===== src/rtl/pll_lock_sequencer_pkg.sv =====
// Shared types and constants for the PLL lock sequencer.
package pll_lock_sequencer_pkg;

  // Width of the PLL dynamic delay bus.
  localparam int DELAY_W = 8;

  // Sequencer states.
  typedef enum logic [2:0] {
    ST_RESET_PLL = 3'd0,
    ST_WAIT_LOCK = 3'd1,
    ST_STABLE    = 3'd2,
    ST_RUN       = 3'd3,
    ST_FAIL      = 3'd4
  } state_t;

  // Counter width for a terminal count of n; at least one bit so n=1 still works.
  function automatic int cnt_w(input int n);
    return (n < 2) ? 1 : $clog2(n);
  endfunction

endpackage


===== src/rtl/pll_lock_sequencer_if.sv =====
// PLL control and dynamic-delay request bundle; master = sequencer, slave = PLL/core side.
interface pll_lock_sequencer_if;
  import pll_lock_sequencer_pkg::*;

  logic               PLL_LOCK;
  logic               PLL_RESETB;
  logic               PLL_BYPASS;
  logic               PLL_LATCHINPUTVALUE;
  logic [DELAY_W-1:0] PLL_DYNAMICDELAY;
  logic               DELAY_REQ;
  logic [DELAY_W-1:0] DELAY_DATA;
  logic               DELAY_ACK;
  logic               SYS_RESET;
  logic               LOCKED;
  logic               FAILED;

  modport master (
    input  PLL_LOCK, DELAY_REQ, DELAY_DATA,
    output PLL_RESETB, PLL_BYPASS, PLL_LATCHINPUTVALUE, PLL_DYNAMICDELAY,
           DELAY_ACK, SYS_RESET, LOCKED, FAILED
  );

  modport slave (
    output PLL_LOCK, DELAY_REQ, DELAY_DATA,
    input  PLL_RESETB, PLL_BYPASS, PLL_LATCHINPUTVALUE, PLL_DYNAMICDELAY,
           DELAY_ACK, SYS_RESET, LOCKED, FAILED
  );

endinterface


===== src/rtl/pll_lock_sequencer_sync_2ff.sv =====
// Two-flop synchronizer for asynchronous inputs; clears to 0 on reset.
module sync_2ff #(
  parameter int WIDTH = 1
) (
  input  logic             i_clk,
  input  logic             i_rst_n,
  input  logic [WIDTH-1:0] i_d,
  output logic [WIDTH-1:0] o_q
);

  logic [WIDTH-1:0] r_meta;
  logic [WIDTH-1:0] r_sync;

  // Capture the async input, then retime once more to settle metastability.
  always_ff @(posedge i_clk or negedge i_rst_n) begin
    if (!i_rst_n) begin
      r_meta <= '0;
      r_sync <= '0;
    end else begin
      r_meta <= i_d;
      r_sync <= r_meta;
    end
  end

  assign o_q = r_sync;

endmodule


===== src/rtl/pll_lock_sequencer.sv =====
// PLL reset/lock sequencer: pulses PLL reset, qualifies LOCK, releases core reset,
// re-sequences on lock loss or delay change, falls back to bypass after repeated failures.
module pll_lock_sequencer
  import pll_lock_sequencer_pkg::*;
#(
  parameter int                 RESET_CYCLES        = 16,
  parameter int                 LOCK_STABLE_CYCLES  = 256,
  parameter int                 LOCK_TIMEOUT_CYCLES = 65536,
  parameter int                 MAX_RETRIES         = 4,
  parameter logic [DELAY_W-1:0] DELAY_INIT          = 8'h00
) (
  input logic                  REFERENCECLK,
  input logic                  RESETB,
  pll_lock_sequencer_if.master bus
);

  localparam int RST_W = cnt_w(RESET_CYCLES);
  localparam int STB_W = cnt_w(LOCK_STABLE_CYCLES);
  localparam int TO_W  = cnt_w(LOCK_TIMEOUT_CYCLES);
  localparam int RTY_W = cnt_w(MAX_RETRIES);

  logic w_lock;

  state_t             r_state;
  logic               r_pll_resetb;
  logic               r_pll_bypass;
  logic [DELAY_W-1:0] r_delay;
  logic               r_delay_ack;
  logic               r_sys_reset;
  logic               r_locked;
  logic               r_failed;
  logic [RST_W-1:0]   r_rst_cnt;
  logic [STB_W-1:0]   r_stable_cnt;
  logic [TO_W-1:0]    r_timeout_cnt;
  logic [RTY_W-1:0]   r_retries;
  logic               r_lock_low;

  sync_2ff #(.WIDTH(1)) u_lock_sync (
    .i_clk   (REFERENCECLK),
    .i_rst_n (RESETB),
    .i_d     (bus.PLL_LOCK),
    .o_q     (w_lock)
  );

  // Sequencer FSM; counters stop at their terminal value because every terminal
  // count causes a state change, so none of them can wrap.
  always_ff @(posedge REFERENCECLK or negedge RESETB) begin
    if (!RESETB) begin
      r_state       <= ST_RESET_PLL;
      r_pll_resetb  <= 1'b0;
      r_pll_bypass  <= 1'b0;
      r_delay       <= DELAY_INIT;
      r_delay_ack   <= 1'b0;
      r_sys_reset   <= 1'b1;
      r_locked      <= 1'b0;
      r_failed      <= 1'b0;
      r_rst_cnt     <= '0;
      r_stable_cnt  <= '0;
      r_timeout_cnt <= '0;
      r_retries     <= '0;
      r_lock_low    <= 1'b0;
    end else begin
      r_delay_ack <= 1'b0;
      case (r_state)
        ST_RESET_PLL: begin
          if (r_rst_cnt == RST_W'(RESET_CYCLES - 1)) begin
            r_pll_resetb  <= 1'b1;
            r_timeout_cnt <= '0;
            r_stable_cnt  <= '0;
            r_state       <= ST_WAIT_LOCK;
          end else begin
            r_rst_cnt <= r_rst_cnt + 1'b1;
          end
        end

        ST_WAIT_LOCK, ST_STABLE: begin
          if (r_timeout_cnt == TO_W'(LOCK_TIMEOUT_CYCLES - 1)) begin
            if ((int'(r_retries) + 1) < MAX_RETRIES) begin
              r_retries    <= r_retries + 1'b1;
              r_pll_resetb <= 1'b0;
              r_rst_cnt    <= '0;
              r_state      <= ST_RESET_PLL;
            end else begin
              // Give up: run the core straight off the bypassed reference.
              r_pll_bypass <= 1'b1;
              r_pll_resetb <= 1'b0;
              r_sys_reset  <= 1'b0;
              r_failed     <= 1'b1;
              r_locked     <= 1'b0;
              r_state      <= ST_FAIL;
            end
          end else begin
            r_timeout_cnt <= r_timeout_cnt + 1'b1;
            if (r_state == ST_WAIT_LOCK) begin
              if (w_lock) r_state <= ST_STABLE;
            end else if (!w_lock) begin
              r_stable_cnt <= '0;
              r_state      <= ST_WAIT_LOCK;
            end else if (r_stable_cnt == STB_W'(LOCK_STABLE_CYCLES - 1)) begin
              r_sys_reset <= 1'b0;
              r_locked    <= 1'b1;
              r_lock_low  <= 1'b0;
              r_state     <= ST_RUN;
            end else begin
              r_stable_cnt <= r_stable_cnt + 1'b1;
            end
          end
        end

        ST_RUN: begin
          r_lock_low <= !w_lock;
          if (!w_lock && r_lock_low) begin
            // Second consecutive low: genuine lock loss, start over with fresh retries.
            r_sys_reset  <= 1'b1;
            r_locked     <= 1'b0;
            r_retries    <= '0;
            r_pll_resetb <= 1'b0;
            r_rst_cnt    <= '0;
            r_state      <= ST_RESET_PLL;
          end else if (w_lock && bus.DELAY_REQ) begin
            // Only accept a new delay while lock is clean; a pending loss takes priority.
            r_delay_ack  <= 1'b1;
            r_delay      <= bus.DELAY_DATA;
            r_sys_reset  <= 1'b1;
            r_locked     <= 1'b0;
            r_retries    <= '0;
            r_pll_resetb <= 1'b0;
            r_rst_cnt    <= '0;
            r_state      <= ST_RESET_PLL;
          end
        end

        ST_FAIL: begin
          r_state <= ST_FAIL;
        end

        default: begin
          r_pll_resetb <= 1'b0;
          r_rst_cnt    <= '0;
          r_state      <= ST_RESET_PLL;
        end
      endcase
    end
  end

  assign bus.PLL_RESETB          = r_pll_resetb;
  assign bus.PLL_BYPASS          = r_pll_bypass;
  assign bus.PLL_LATCHINPUTVALUE = 1'b0;
  assign bus.PLL_DYNAMICDELAY    = r_delay;
  assign bus.DELAY_ACK           = r_delay_ack;
  assign bus.SYS_RESET           = r_sys_reset;
  assign bus.LOCKED              = r_locked;
  assign bus.FAILED              = r_failed;

endmodule


===== src/flat_wrapper.sv =====
// flat-port wrapper written by rule: the top's interface ports become plain ports
module pll_lock_sequencer_flat import pll_lock_sequencer_pkg::*;
#(
  parameter int                 RESET_CYCLES        = 16,
  parameter int                 LOCK_STABLE_CYCLES  = 256,
  parameter int                 LOCK_TIMEOUT_CYCLES = 65536,
  parameter int                 MAX_RETRIES         = 4,
  parameter logic [DELAY_W-1:0] DELAY_INIT          = 8'h00
)
  (REFERENCECLK, RESETB, bus_PLL_LOCK, bus_DELAY_REQ, bus_DELAY_DATA, bus_PLL_RESETB, bus_PLL_BYPASS, bus_PLL_LATCHINPUTVALUE, bus_PLL_DYNAMICDELAY, bus_DELAY_ACK, bus_SYS_RESET, bus_LOCKED, bus_FAILED);
  pll_lock_sequencer_if bus_i ();
  input logic REFERENCECLK;
  input logic RESETB;
  input wire logic [$bits(bus_i.PLL_LOCK)-1:0] bus_PLL_LOCK;
  input wire logic [$bits(bus_i.DELAY_REQ)-1:0] bus_DELAY_REQ;
  input wire logic [$bits(bus_i.DELAY_DATA)-1:0] bus_DELAY_DATA;
  output wire logic [$bits(bus_i.PLL_RESETB)-1:0] bus_PLL_RESETB;
  output wire logic [$bits(bus_i.PLL_BYPASS)-1:0] bus_PLL_BYPASS;
  output wire logic [$bits(bus_i.PLL_LATCHINPUTVALUE)-1:0] bus_PLL_LATCHINPUTVALUE;
  output wire logic [$bits(bus_i.PLL_DYNAMICDELAY)-1:0] bus_PLL_DYNAMICDELAY;
  output wire logic [$bits(bus_i.DELAY_ACK)-1:0] bus_DELAY_ACK;
  output wire logic [$bits(bus_i.SYS_RESET)-1:0] bus_SYS_RESET;
  output wire logic [$bits(bus_i.LOCKED)-1:0] bus_LOCKED;
  output wire logic [$bits(bus_i.FAILED)-1:0] bus_FAILED;
  assign bus_i.PLL_LOCK = bus_PLL_LOCK;
  assign bus_i.DELAY_REQ = bus_DELAY_REQ;
  assign bus_i.DELAY_DATA = bus_DELAY_DATA;
  assign bus_PLL_RESETB = bus_i.PLL_RESETB;
  assign bus_PLL_BYPASS = bus_i.PLL_BYPASS;
  assign bus_PLL_LATCHINPUTVALUE = bus_i.PLL_LATCHINPUTVALUE;
  assign bus_PLL_DYNAMICDELAY = bus_i.PLL_DYNAMICDELAY;
  assign bus_DELAY_ACK = bus_i.DELAY_ACK;
  assign bus_SYS_RESET = bus_i.SYS_RESET;
  assign bus_LOCKED = bus_i.LOCKED;
  assign bus_FAILED = bus_i.FAILED;
  pll_lock_sequencer #(.RESET_CYCLES(RESET_CYCLES), .LOCK_STABLE_CYCLES(LOCK_STABLE_CYCLES), .LOCK_TIMEOUT_CYCLES(LOCK_TIMEOUT_CYCLES), .MAX_RETRIES(MAX_RETRIES), .DELAY_INIT(DELAY_INIT)) u_core (.REFERENCECLK(REFERENCECLK), .RESETB(RESETB), .bus(bus_i));
endmodule

===== config.mk =====
export PLATFORM = ihp-sg13g2
export DESIGN_NAME = pll_lock_sequencer_flat
export DESIGN_NICKNAME = d
export VERILOG_FILES = /design/src/rtl/pll_lock_sequencer_pkg.sv /design/src/rtl/pll_lock_sequencer_if.sv /design/src/rtl/pll_lock_sequencer_sync_2ff.sv /design/src/rtl/pll_lock_sequencer.sv /design/src/flat_wrapper.sv
export SDC_FILE = /design/constraint.sdc
export NUM_CORES = 1
export LEC_CHECK = 0
export ABC_AREA = 1
export BUFFER_PORTS_ARGS = -buffer_cell sg13g2_buf_4
export CORE_ASPECT_RATIO = 0.9
export CORE_MARGIN = 20
export CORE_UTILIZATION = 40
export CTS_CLUSTER_DIAMETER = 30
export DETAILED_ROUTE_END_ITERATION = 8
export MAX_ROUTING_LAYER = Metal4
export PLACE_DENSITY = 0.68
export SETUP_SLACK_MARGIN = 0.3
export SLEW_MARGIN = 0
export SYNTH_ARGS = -nofsm -noshare
export SYNTH_HDL_FRONTEND = slang
export SYNTH_HIERARCHICAL = 1
export SYNTH_SLANG_ARGS = --single-unit

===== constraint.sdc =====
create_clock -name REFERENCECLK -period 2 [get_ports REFERENCECLK]
set_clock_uncertainty 0.2 [all_clocks]
set_input_delay 0 -clock REFERENCECLK [delete_from_list [all_inputs] [get_ports REFERENCECLK]]
set_output_delay 0 -clock REFERENCECLK [all_outputs]
set_load 0.03 [all_outputs]

# Word-level counts from Yosys, hierarchy flattened
# Index checks and enable logic that the tools add are counted.
# word_totals
elab_cells	116
input_bits	12
register_bits	49
# classes
bitwise_logic	3
addsub	5
n_lt_le_gt_ge	1
reduce_logical	17
n_mux	53
eq_ne	23
# ops
op	count
$mux 8	5
$lt 32x4->1 const B	1
$mux 16	2
$pmux 16 s2	1
$mux 3	9
$mux 4	5
$mux 1	19
$add 16x1->16 const B	1
$eq 16x16->1 const B	1
$pmux 4 s4	1
$pmux 8 s2	1
$reduce_and 5->1	3
$pmux 3 s4	1
$reduce_and 4->1	3
$reduce_and 3->1	3
$add 8x1->8 const B	1
$eq 8x8->1 const B	1
$mux 2	4
$ne 2x1->1 const B	4
$ne 2x2->1 const B	4
$eq 3x2->1 const B	2
$ne 3x1->1 const B	2
$ne 3x2->1 const B	2
$ne 3x3->1 const B	2
other kinds (18)	24

# Longest topological paths before layout
# Gate-level depths: netlist of the first run.
# logic_depth
depth_word	6
depth_mapped	17

# Cells and area by module
# Netlist of the first run, hierarchy kept.
# by_module_without_submodules
module	area_each_um2	cells_each	n_inst
pll_lock_sequencer	4519.7	308	1
sync_2ff	98.0	2	1

# Worst setup path before layout of the first run
# Ideal clock, no wire load.
# synth_path
path_kind	register to register
startpoint	register u_core.r_timeout_cnt[0]
endpoint	register u_core.r_timeout_cnt[0]
stages_incl_launch_ff	13
arrival_time_ns	1.437
n_path_buf	2
setup_slack_ns	0.233
path_cell_list	dfrbpq_1 > nand3_1 > nor3_2 > nand4_1 > nor3_2 > nand4_1 > nor3_2 > nand3_1 > buf_4 > nand2_2 > buf_8 > nand2_1 > o21ai_1
# synth_between
elab_chain_len	3
elab_cells_between_ends	6
classes_between	1 x add/sub; 2 x eq/ne; 2 x mux; 1 x reduce/logical
# synth_lines
item	line	text
start: declaration	pll_lock_sequencer.sv:34	logic [TO_W-1:0] r_timeout_cnt;
start signal: assignment	pll_lock_sequencer.sv:93	r_timeout_cnt <= r_timeout_cnt + 1'b1;
$add 16x1->16 / $eq 16x16->1 (equally long branches)	pll_lock_sequencer.sv:93, pll_lock_sequencer.sv:77	
$mux 16 / $ne 2x2->1 (equally long branches)	-	
$pmux 16 s2 / $reduce_and 3->1 (equally long branches)	-	
# Parallel ways exist; a longest one is shown, timed or not. The select of a mux whose other input is x is not followed.
# A chain may end at the register's enable or synchronous reset.

# Final worst setup path of the first run
# layout_path
startpoint	register u_core.r_timeout_cnt[2]
endpoint	register u_core.r_timeout_cnt[9]
# The elaborated chain is that of the path after synthesis.

==> Implementation_results.wiki, run 1 <==
{| class="wikitable"
! Metric !! Value
|-
| Routed wirelength normalized by instance count || approximately 20 µm
|-
| Max Cap Violations || 0
|-
| Crit Reg-Reg Startpoint || u_core/r_timeout_cnt[2]
|-
| Core area || 11100 µm²
|-
| Cell type with the highest occurrence count on the critical path || buf_1
|-
| Area share of and/or/nand/nor cells after synthesis || 0.323
|-
| Metal2 Wirelength || around 4800 µm
|-
| Xor and xnor area share after synthesis || 0
|-
| Max-slew headroom || 0.864
|-
| Number of primary I/O pins || 27
|-
| Initial antenna violation count || 0
|-
| Hold Crit Depth || 2
|-
| Clock Pin Slew Worst Setup and Hold Paths || ~0.05 ns
|-
| End point of the most critical hold path || u_core/u_lock_sync/r_meta
|-
| Final-report setup violation count || 0
|-
| DR WL Metal4 || ~550 µm
|-
| Endpoints failing hold || 0
|-
| Top cells by count, synth || nand2_1 (82), dfrbpq_1 (49), inv_1 (40)
|-
| Number of nets in the synthesized netlist || around 320
|-
| Internal reg-to-reg setup slack || about 0.032 ns
|-
| Routed wire length || approximately 9000 µm
|-
| Number of distinct standard cells referenced by the synthesized netlist || 22
|-
| Number of global-route vias before repair || roughly 2400
|-
| Crit path max-delay cell type || dfrbpq_2
|-
| Cells after Synth || 310
|-
| Count of vias placed by the detailed router || ~2500
|-
| Starting density of the core || 0.417
|-
| Overall die area || 21800 µm²
|-
| Required arrival time at the worst endpoint || around 1.9 ns
|-
| Crit. End Element || register
|-
| Signal arrival time at the worst endpoint || roughly 1.9 ns
|-
| Portion of the clock cycle consumed by the worst path in the final layout || 0.984
|-
| Most common cell in the netlist || nand2_1
|-
| Diodes inserted || 0
|-
| Post-synthesis average cell area || around 15 µm²
|-
| Buffers added on ports || 25
|-
| Pins over their fanout limit || 0
|-
| Share of the synthesized area in compound gates (AO/OA/AOI/OAI) || 0.0538
|-
| First-pass GRT wire length || between 10000 and 15000 µm
|-
| Combinational family with the most area after synthesis || simple AND/OR/NAND/NOR gates
|-
| H-tree Lvls || 3
|-
| Tapcells inserted || 0
|-
| Clock Root Buffer || buf_4
|-
| HP Start || bus_PLL_LOCK
|-
| Path type of the worst setup path || reg -> reg
|-
| Synth area leaders || dfrbpq_1 (52%), nand2_1 (13%), inv_1 (4.7%)
|-
| Min-delay worst type || in -> reg
|-
| Number of remaining DRC errors || 0
|-
| Yosys top cell area share || 0.520
|-
| Sequential cell area fraction in the yosys report || 0.520
|-
| Post-synthesis instance area || 4620 µm²
|-
| Maximum buffer depth of the clock tree || 2
|-
| Kind of start point of the critical path || register
|-
| Cell taking the most area after synthesis || dfrbpq_1
|-
| Total of fill cells in the finished design || between 600 and 700
|-
| Detail Route Antenna Nets || 0
|-
| Clk Latency, worst-skew pair || 0.23 ns
|-
| Die height || between 100 and 150 µm
|-
| Num CTS Buffers || 9
|-
| Overflow after GRT || 0
|-
| Fmax || around 510 MHz
|-
| Sequence of cells on the critical path || buf_8 > inv_4 > nor3_2 > nand4_1 > nor3_2 > buf_1 > buf_1 > buf_1 > buf_1 > buf_1 > buf_1 > buf_1 > buf_1 > buf_2 > buf_8 > inv_1 > nand2_1 > nand3_1 > nand2_2
|-
| Routed Metal3 length || 3670 µm
|-
| Overall routing resource usage || 0.0765
|-
| Leak || 349 nW
|-
| Ratio of cells with drive above 1 in the final layout || 0.224
|-
| GP Congestion || approximately 0.6
|-
| Mean number of vias per cell || around 5.6
|-
| Number of clock sinks || between 40 and 50
|-
| DRC marker count from the first detailed-route iteration || 137
|-
| Result of the run || finished, final reports clean
|-
| Final Critical Period || roughly 2.0 ns
|-
| Largest stage delay on the critical path || between 0.2 and 0.25 ns
|-
| Area growth from synthesis to layout || 33.3%
|-
| Setup tns final || 0 ns
|-
| CTS tree || done
|-
| Setup repair after global routing missed its margin || yes
|-
| Most used DFF post-synth || dfrbpq_1
|-
| Slew Limit Fails || 0
|-
| Warnings, synthesis || 5
|-
| Number of cell instances on the worst register-to-register path || 19
|-
| First-pass DRT Iterations || 4
|-
| X dimension of the die || 153 µm
|-
| Power per cell area || slightly below 600 nW/µm²
|-
| Maximum number of pins on one net before global-route repair || 9
|-
| Net count, final || about 450
|-
| HPWL after detailed placement || ~5500 µm
|-
| Worst slew pin tran || 0.341 ns
|-
| Critical path peak fanout || 3
|-
| Mux contribution to synthesized area || 0.0314
|-
| Overall power of the completed layout || 0.00365 W
|-
| Max VDD drop || roughly 5.7 mV
|-
| Reg-to-reg endpoint || u_core/r_timeout_cnt[9]
|-
| Site Rows || 26
|-
| Register bit total from synthesis || 49
|}
per-stage QoR:
stage                     std cells  utilization  area, µm²  hold slack [ns]  worst slack (ns)
after floorplan                 310            -       4620           -0.168             0.259
after CTS                       437        0.537       5960           0.0211             0.144
after detailed placement        349        0.456       5060           -0.108            0.0910
final                           447        0.555       6160           0.0319            0.0321
after global placement          349        0.456       5060           -0.108             0.144
after global routing            447        0.555       6160           0.0116            -0.102
state kept, by name, summed over array words and instances, names as in the netlist:
register	flops
u_core/bus.PLL_RESETB	1
u_core/r_state	3
u_core/r_timeout_cnt	16
u_core/bus.PLL_DYNAMICDELAY	8
u_core/u_lock_sync/r_meta	1
u_core/u_lock_sync/o_q	1
u_core/bus.SYS_RESET	1
u_core/r_retries	2
u_core/r_stable_cnt	8
u_core/r_rst_cnt	4
u_core/bus.LOCKED	1
u_core/bus.FAILED	1
u_core/r_lock_low	1
u_core/bus.DELAY_ACK	1
power breakdown:
part	total [W]	internal, W	switching [W]
combinational	0.00141	0.000594	0.000820
clock	0.000400	0.000176	0.000223
sequential	0.00184	0.00171	0.000123
total	0.00365	0.00248	0.00117
worst max-delay path: cells and delay by family (launching register included):
family,cells,cell delay (ns)
DFF,1,0.21
buffers and inverters,13,0.89
and+or+nand+nor,6,0.57
per-layer routing:
| layer | up-vias | part of all wire | GRT usage |
|---|---|---|---|
| Metal1 | 1310 | - | - |
| Metal2 | 1106 | 0.53 | 0.142 |
| Metal3 | 83 | 0.41 | 0.0815 |
| Metal4 | 0 | 0.061 | 0.00432 |
| Metal5 | - | 0 | - |
cells in the final DEF, fill, tap and decap left out, drive strengths merged:
cell type	Yosys	routed
a21o	2	2
nor2	28	28
dlygate4sd3	0	12
nor3	18	18
nand2b	7	7
nand3b	1	1
nor2b	1	1
mux2	8	8
inv	41	48
nand4	15	15
nand2	85	85
buf	8	126
dfrbpq	49	49
o21ai	15	15
a21oi	9	9
nand3	22	22
tielo	1	1
repair_timing:
action	4_1_cts	5_1_grt
hold buffers	12	0
endpoints found under the hold margin	20	0
setup endpoints to repair	37	43
setup buffers	60	10
pin swaps	13	16
resized for setup	25	30
cell families after synthesis:
kind of cell	after synthesis
other	1
DFF	49
buffers and inverters	49
muxes	8
AOI/OAI and AO/OA	26
and+or+nand+nor	177
worst max path at each step:
| stage | slack [ns] | endpoint | cells after the start | from |
|---|---|---|---|---|
| floorplan | 0.26 | u_core/r_timeout_cnt[0] | 12 | u_core/r_timeout_cnt[0] |
| global placement | 0.14 | u_core/r_stable_cnt[6] | 11 | u_core/r_timeout_cnt[0] |
| detailed placement | 0.09 | u_core/r_rst_cnt[1] | 11 | u_core/r_timeout_cnt[1] |
| CTS | 0.14 | u_core/r_stable_cnt[6] | 11 | u_core/r_timeout_cnt[0] |
| global route | -0.10 | u_core/r_timeout_cnt[9] | 19 | u_core/r_timeout_cnt[2] |
| finish | 0.03 | u_core/r_timeout_cnt[9] | 19 | u_core/r_timeout_cnt[2] |
cell type report:
class	count	area, µm²	area share
tie cells	1	7.26	0.00118
clock buffers	9	131	0.0212
clock inverters	7	38.1	0.00619
inverters	41	238	0.0386
flip-flops and latches	49	2410	0.391
repair buffers	129	1320	0.215
multi-input cells	211	2010	0.327
Note: power is estimated with default switching activity, not from simulation.
==> run 2: changes to the inputs <==
Settings changed: RECOVER_POWER set to 25.
==> run 2 against run 1 <==
Critical path depth unchanged. Maximum frequency down 1.2%. Total power down 2.0%. Highest routed layer unchanged. Largest cell class unchanged. Critical path type unchanged. Worst hold slack better by 0.071 ns. Via count up 1.0%.
==> Implementation_results.wiki, run 2 (synthesized netlist as in run 1, its figures left out) <==
{| class="wikitable"
! Metric !! Value
|-
| Post-route worst hold slack || 0.103 ns (+0.0713 ns)
|-
| Ratio of cells with drive above 1 in the final layout || 0.188 (-0.0358)
|-
| Commonest non-fill, non-tap cell in the layout || buf_1
|-
| X dimension of the die || 153 µm (unchanged)
|-
| Pins over their fanout limit || 0 (unchanged)
|-
| Num CTS Buffers || 9 (unchanged)
|-
| First-pass DRT Iterations || 4 (unchanged)
|-
| Overflow after GRT || 0 (unchanged)
|-
| Setup repair after global routing missed its margin || yes
|-
| Global Route Metal3 Usage || 0.0815 (unchanged)
|-
| HPWL after detailed placement || 5530 µm (unchanged)
|-
| Overall die area || 21800 µm² (unchanged)
|-
| Metal2 track demand over resource in global routing || 0.142 (unchanged)
|-
| GP Congestion || 0.590 (unchanged)
|-
| Buffers added on ports || 25 (unchanged)
|-
| Portion of the clock cycle consumed by the worst path in the final layout || 0.996 (+0.0117)
|-
| Clk Latency, worst-skew pair || 0.24 ns (about the same)
|-
| Cell type with the highest occurrence count on the critical path || buf_1
|-
| Slew Limit Fails || 0 (unchanged)
|-
| Routed wirelength normalized by instance count || 20.1 µm (+0.23%)
|-
| First-pass GRT wire length || 13900 µm (unchanged)
|-
| Routed Metal3 length || 3710 µm (+1.1%)
|-
| Final-report setup violation count || 0 (unchanged)
|-
| Number of primary I/O pins || 27 (unchanged)
|-
| Number of global-route vias before repair || 2363 (unchanged)
|-
| Sequence of cells on the critical path || buf_8 > inv_4 > nor3_2 > nand4_1 > nor3_2 > buf_1 > buf_1 > buf_1 > buf_1 > buf_1 > buf_1 > buf_1 > buf_1 > buf_2 > buf_8 > inv_1 > nand2_1 > nand3_1 > nand2_2
|-
| Final standard cell utilization of the core || 0.545 (-0.00982)
|-
| DR WL Metal4 || 556 µm (+0.91%)
|-
| Final Critical Period || 1.99 ns (+0.0233 ns)
|-
| Cell area after placement || 5060 µm² (unchanged)
|-
| Min-delay worst type || reg -> reg
|-
| Flip-flop count of the largest register, all copies and words added || 16 (unchanged)
|-
| Result of the run || finished, final reports clean
|-
| Max-slew headroom || 0.864 (about the same)
|-
| Required arrival time at the worst endpoint || 1.92 ns (about the same)
|-
| Most crowded layer after global routing || Metal2
|-
| Global routing usage on Metal4 || 0.00432 (unchanged)
|-
| Maximum buffer depth of the clock tree || 2 (unchanged)
|-
| Routed wire length || 9000 µm (+0.23%)
|-
| Site Rows || 26 (unchanged)
|-
| Detail Route Antenna Nets || 0 (unchanged)
|-
| Path type of the worst setup path || reg -> reg
|-
| Initial antenna violation count || 0 (unchanged)
|-
| Net count, final || 454 (unchanged)
|-
| Largest stage delay on the critical path || 0.21 ns (about the same)
|-
| Clock Root Buffer || buf_4
|-
| Tapcells inserted || 0 (unchanged)
|-
| Non-filler instance count after layout || 447 (unchanged)
|-
| Worst slew pin tran || 0.342 ns (+0.00104 ns)
|-
| Die height || 142 µm (unchanged)
|-
| Kind of start point of the critical path || register
|-
| Overall routing resource usage || 0.0765 (unchanged)
|-
| Endpoints failing hold || 0 (unchanged)
|-
| Number of clock sinks || 49 (unchanged)
|-
| Total of fill cells in the finished design || 610 (+1.5%)
|-
| Crit path max-delay cell type || dfrbpq_2
|-
| Crit. End Element || register
|-
| CTS tree || done
|-
| Placement-stage worst setup slack || 0.0910 ns (unchanged)
|-
| Area growth from synthesis to layout || 31.0%
|-
| Register bank with the most flops || u_core/r_timeout_cnt
|-
| Core area || 11100 µm² (unchanged)
|-
| Signal arrival time at the worst endpoint || 1.91 ns (+0.02 ns)
|-
| Max Cap Violations || 0 (unchanged)
|-
| Maximum number of pins on one net before global-route repair || 9 (unchanged)
|-
| H-tree Lvls || 3 (unchanged)
|-
| Mean number of vias per cell || 5.65 (+1.0%)
|-
| Power per cell area || 591 nW/µm² (-0.27%)
|-
| Critical path peak fanout || 3 (unchanged)
|-
| Placed cell count || 349 (unchanged)
|-
| Leading cell types in the layout, fill and taps excluded || buf_1 (92), nand2_1 (57), dfrbpq_1 (46), inv_1 (44), nand2_2 (28)
|-
| DRC marker count from the first detailed-route iteration || 138 (+0.73%)
|-
| Clock Pin Slew Worst Setup and Hold Paths || 0.05 ns (about the same)
|-
| Fmax || 502 MHz (-1.2%)
|-
| Count of vias placed by the detailed router || 2524 (+1.0%)
|-
| Cell area after layout || 6050 µm² (-1.8%)
|-
| Minimum setup slack in the final design || 0.00873 ns (-0.0233 ns)
|-
| Number of remaining DRC errors || 0 (unchanged)
|-
| Diodes inserted || 0 (unchanged)
|-
| Metal2 Wirelength || 4740 µm (-0.52%)
|-
| Leak || 352 nW (+0.97%)
|-
| Max VDD drop || 5.73 mV (+0.32%)
|-
| Starting density of the core || 0.417 (unchanged)
|}
## run 2: changes by cell type in the layout (fill, tap and decap cells not counted), sizes merged
cell         previous run  this run
dlygate4sd2             0         1
buf                   126       125
## run 2: per-stage QoR
stage	total power [W]	setup TNS, ns
after global routing	0.00377	-0.182
final	0.00358	0
after detailed placement	0.00295	0
after floorplan	0.00261	0
after CTS	0.00353	0
after global placement	0.00293	0
## run 2: metal layers
| metal | vias to the layer above | share of wire |
|---|---|---|
| Metal5 | - | 0 |
| Metal4 | 0 | 0.062 |
| Metal3 | 86 | 0.41 |
| Metal2 | 1127 | 0.53 |
| Metal1 | 1311 | - |
## run 2: worst paths after layout
kind / startpoint / end / slack (ns) / depth (start not counted)
worst max-delay path: u_core/r_timeout_cnt[2] / u_core/r_timeout_cnt[9] / 0.009 / 19
worst min-delay path: u_core/bus.FAILED / u_core/bus.FAILED / 0.10 / 1
worst max register to register: u_core/r_timeout_cnt[2] / u_core/r_timeout_cnt[9] / 0.009 / 19
worst min register to register: u_core/bus.FAILED / u_core/bus.FAILED / 0.10 / 1
max in group asynchronous: RESETB / u_core/r_stable_cnt[1] / 0.83 / 4
min in group asynchronous: RESETB / u_core/r_lock_low / 0.24 / 2
## run 2: critical path: cells and delay by family (launching register included)
kind / cells / cell delay (ns)
buffers and inverters: 13 / 0.91
DFF: 1 / 0.21
and+or+nand+nor: 6 / 0.57
## run 2: report_power, final
group | internal (W) | total, W | switching [W]
Combinational | 0.000525 | 0.00134 | 0.000818
Sequential | 0.00171 | 0.00183 | 0.000118
Clock | 0.000177 | 0.000401 | 0.000225
Total | 0.00241 | 0.00358 | 0.00116
## run 2: timing repair
item                                    CTS  global route
endpoints found under the hold margin    20             0
pin swaps                                13            16
endpoints found under the setup margin   37            43
resized for setup                        25            30
setup buffers                            60            10
hold buffers                             12             0
## run 2: layout make-up
type                    count  area, µm²  share of cell area
flip-flops and latches     49       2410               0.398
multi-input cells         211       2010               0.333
repair buffers            129       1210               0.201
inverters                  41        238              0.0393
clock buffers               9        131              0.0216
clock inverters             7       38.1             0.00630
tie cells                   1       7.26             0.00120
==> run 3: changes to the inputs <==
Settings changed: CORE_UTILIZATION 40 to 27, PLACE_DENSITY 0.68 to 0.52.
==> run 3 against run 2 <==
Sequential power barely moved. Maximum frequency rose by 11%. Final cell count fell by 8.7%. Core utilization fell by 20 points. Largest cell class unchanged.
==> Implementation_results.wiki, run 3 (synthesized netlist as in run 1, its figures left out) <==
{| class="wikitable"
! Metric !! Value
|-
| Global routing usage on Metal4 || 0 (-0.00432)
|-
| Slew Limit Fails || 0 (unchanged)
|-
| Num CTS Buffers || 9 (unchanged)
|-
| Signal arrival time at the worst endpoint || 1.70 ns (-0.21 ns)
|-
| Required arrival time at the worst endpoint || 1.91 ns (about the same)
|-
| First-pass GRT wire length || 13400 µm (-3.3%)
|-
| Placement-stage worst setup slack || 0.0662 ns (-0.0248 ns)
|-
| Cell type with the highest occurrence count on the critical path || nor3_2
|-
| Core area || 16600 µm² (+50%)
|-
| Site Rows || 32 (+23%)
|-
| Maximum buffer depth of the clock tree || 2 (unchanged)
|-
| Ratio of cells with drive above 1 in the final layout || 0.208 (+0.0204)
|-
| Mean number of vias per cell || 5.55 (-1.6%)
|-
| Setup repair after global routing missed its margin || yes
|-
| Area growth from synthesis to layout || 25.0%
|-
| Leading cell types in the layout, fill and taps excluded || buf_1 (56), nand2_1 (56), inv_1 (43), dfrbpq_1 (43), nand2_2 (29)
|-
| Portion of the clock cycle consumed by the worst path in the final layout || 0.894 (-0.102)
|-
| Starting density of the core || 0.278 (-0.138)
|-
| Overall routing resource usage || 0.0561 (-0.0204)
|-
| Leak || 700 nW (+99%)
|-
| Crit. End Element || register
|-
| Net count, final || 415 (-8.6%)
|-
| First-pass DRT Iterations || 4 (unchanged)
|-
| Worst slew pin tran || 0.245 ns (-0.0972 ns)
|-
| Max Cap Violations || 0 (unchanged)
|-
| Internal reg-to-reg setup slack || 0.21 ns (+0.20 ns)
|-
| Overflow after GRT || 0 (unchanged)
|-
| Largest stage delay on the critical path || 0.20 ns (about the same)
|-
| Pins over their fanout limit || 0 (unchanged)
|-
| Result of the run || finished, final reports clean
|-
| Register bank with the most flops || u_core/r_timeout_cnt
|-
| Critical path peak fanout || 4 (+1)
|-
| Number of global-route vias before repair || 2331 (-1.4%)
|-
| Max-slew headroom || 0.902 (+0.0388)
|-
| Number of primary I/O pins || 27 (unchanged)
|-
| Fmax || 559 MHz (+11%)
|-
| Crit path max-delay cell type || dfrbpq_2
|-
| Endpoints failing hold || 0 (unchanged)
|-
| X dimension of the die || 178 µm (+16%)
|-
| Buffers added on ports || 25 (unchanged)
|-
| Maximum number of pins on one net before global-route repair || 9 (unchanged)
|-
| Path type of the worst setup path || reg -> reg
|-
| Routed wire length || 8520 µm (-5.4%)
|-
| Kind of start point of the critical path || register
|-
| Min-delay worst type || reg -> reg
|-
| Most crowded layer after global routing || Metal2
|-
| Global Route Metal3 Usage || 0.0693 (-0.0122)
|-
| Detail Route Antenna Nets || 0 (unchanged)
|-
| Sequence of cells on the critical path || inv_1 > nor3_2 > nand4_1 > nor3_2 > nand4_1 > nor3_2 > nand3_1 > buf_2 > buf_2 > a21oi_2 > nand2_1 > o21ai_1
|-
| Clock Root Buffer || buf_4
|-
| Number of remaining DRC errors || 0 (unchanged)
|-
| CTS tree || done
|-
| Metal2 track demand over resource in global routing || 0.0948 (-0.0472)
|-
| Overall die area || 29200 µm² (+34%)
|-
| Tapcells inserted || 0 (unchanged)
|-
| Power per cell area || 620 nW/µm² (+4.8%)
|-
| Clk Latency, worst-skew pair || 0.24 ns (about the same)
|-
| Routed wirelength normalized by instance count || 20.9 µm (+3.7%)
|-
| H-tree Lvls || 3 (unchanged)
|-
| Flip-flop count of the largest register, all copies and words added || 16 (unchanged)
|-
| Diodes inserted || 0 (unchanged)
|-
| Final Critical Period || 1.79 ns (-0.204 ns)
|-
| GP Congestion || 0.575 (-2.5%)
|-
| Initial antenna violation count || 0 (unchanged)
|-
| HPWL after detailed placement || 5880 µm (+6.5%)
|-
| Count of vias placed by the detailed router || 2266 (-10%)
|-
| Die height || 164 µm (+16%)
|-
| Number of clock sinks || 49 (unchanged)
|-
| Clock Pin Slew Worst Setup and Hold Paths || 0.05 ns (about the same)
|-
| Minimum setup slack in the final design || 0.212 ns (+0.204 ns)
|-
| Final-report setup violation count || 0 (unchanged)
|-
| Max VDD drop || 13.0 mV (+130%)
|-
| Setup tns final || 0 ns (unchanged)
|-
| DRC marker count from the first detailed-route iteration || 106 (-23%)
|}
run 3: worst paths after layout:
path | start | to | cells after the start
max | u_core/r_timeout_cnt[2] | u_core/r_state[1] | 12
min | u_core/u_lock_sync/r_meta | u_core/u_lock_sync/o_q | 0
max reg2reg | u_core/r_timeout_cnt[2] | u_core/r_state[1] | 12
min reg2reg | u_core/u_lock_sync/r_meta | u_core/u_lock_sync/o_q | 0
max in group asynchronous | RESETB | u_core/r_timeout_cnt[1] | 4
min in group asynchronous | RESETB | u_core/r_state[0] | 2
run 3: area by class of cell:
| cell class | count | area [µm²] |
|---|---|---|
| fill | 1104 | 10800 |
| sequential | 49 | 2410 |
| multi-input combinational | 211 | 2020 |
| timing repair buffer | 90 | 938 |
| inverter | 41 | 232 |
| clock buffer | 9 | 131 |
| clock inverter | 7 | 38.1 |
| tie | 1 | 7.26 |
run 3: critical path, delay by kind of cell (launching register included):
family                 cells  cell delay (ns)
AO/OA/AOI/OAI              2             0.17
buffers and inverters      3             0.24
AND/OR/NAND/NOR            7             0.85
flip-flops                 1             0.20
run 3: timing repair:
item                                    CTS  global route
setup buffers                            17            10
endpoints found under the setup margin   37            38
pin swaps                                12            12
hold endpoints to repair                 21             1
resized for setup                        21            33
hold buffers                             12             1
run 3: per-stage QoR:
stage | instances | utilization | power, W | instance area (µm²) | hold slack [ns]
after floorplan | 310 | - | 0.00261 | 4620 | -0.168
after global placement | 352 | 0.305 | 0.00294 | 5070 | -0.107
after detailed placement | 352 | 0.305 | 0.00295 | 5070 | -0.106
after CTS | 397 | 0.341 | 0.00353 | 5660 | 0.0109
after global routing | 408 | 0.348 | 0.00379 | 5770 | 0.0136
final | 408 | 0.348 | 0.00358 | 5770 | 0.00548
run 3: power by group:
group	internal [W]	switching, W
clock	0.000177	0.000234
combinational	0.000541	0.000802
sequential	0.00172	0.000106
run 3: per-layer routing:
layer / part of all wire / vias to the layer above / wire length, µm
Metal1: - / 1235 / -
Metal2: 0.53 / 1004 / 4540
Metal3: 0.46 / 27 / 3890
Metal4: 0.010 / 0 / 85
Metal5: 0 / - / 0
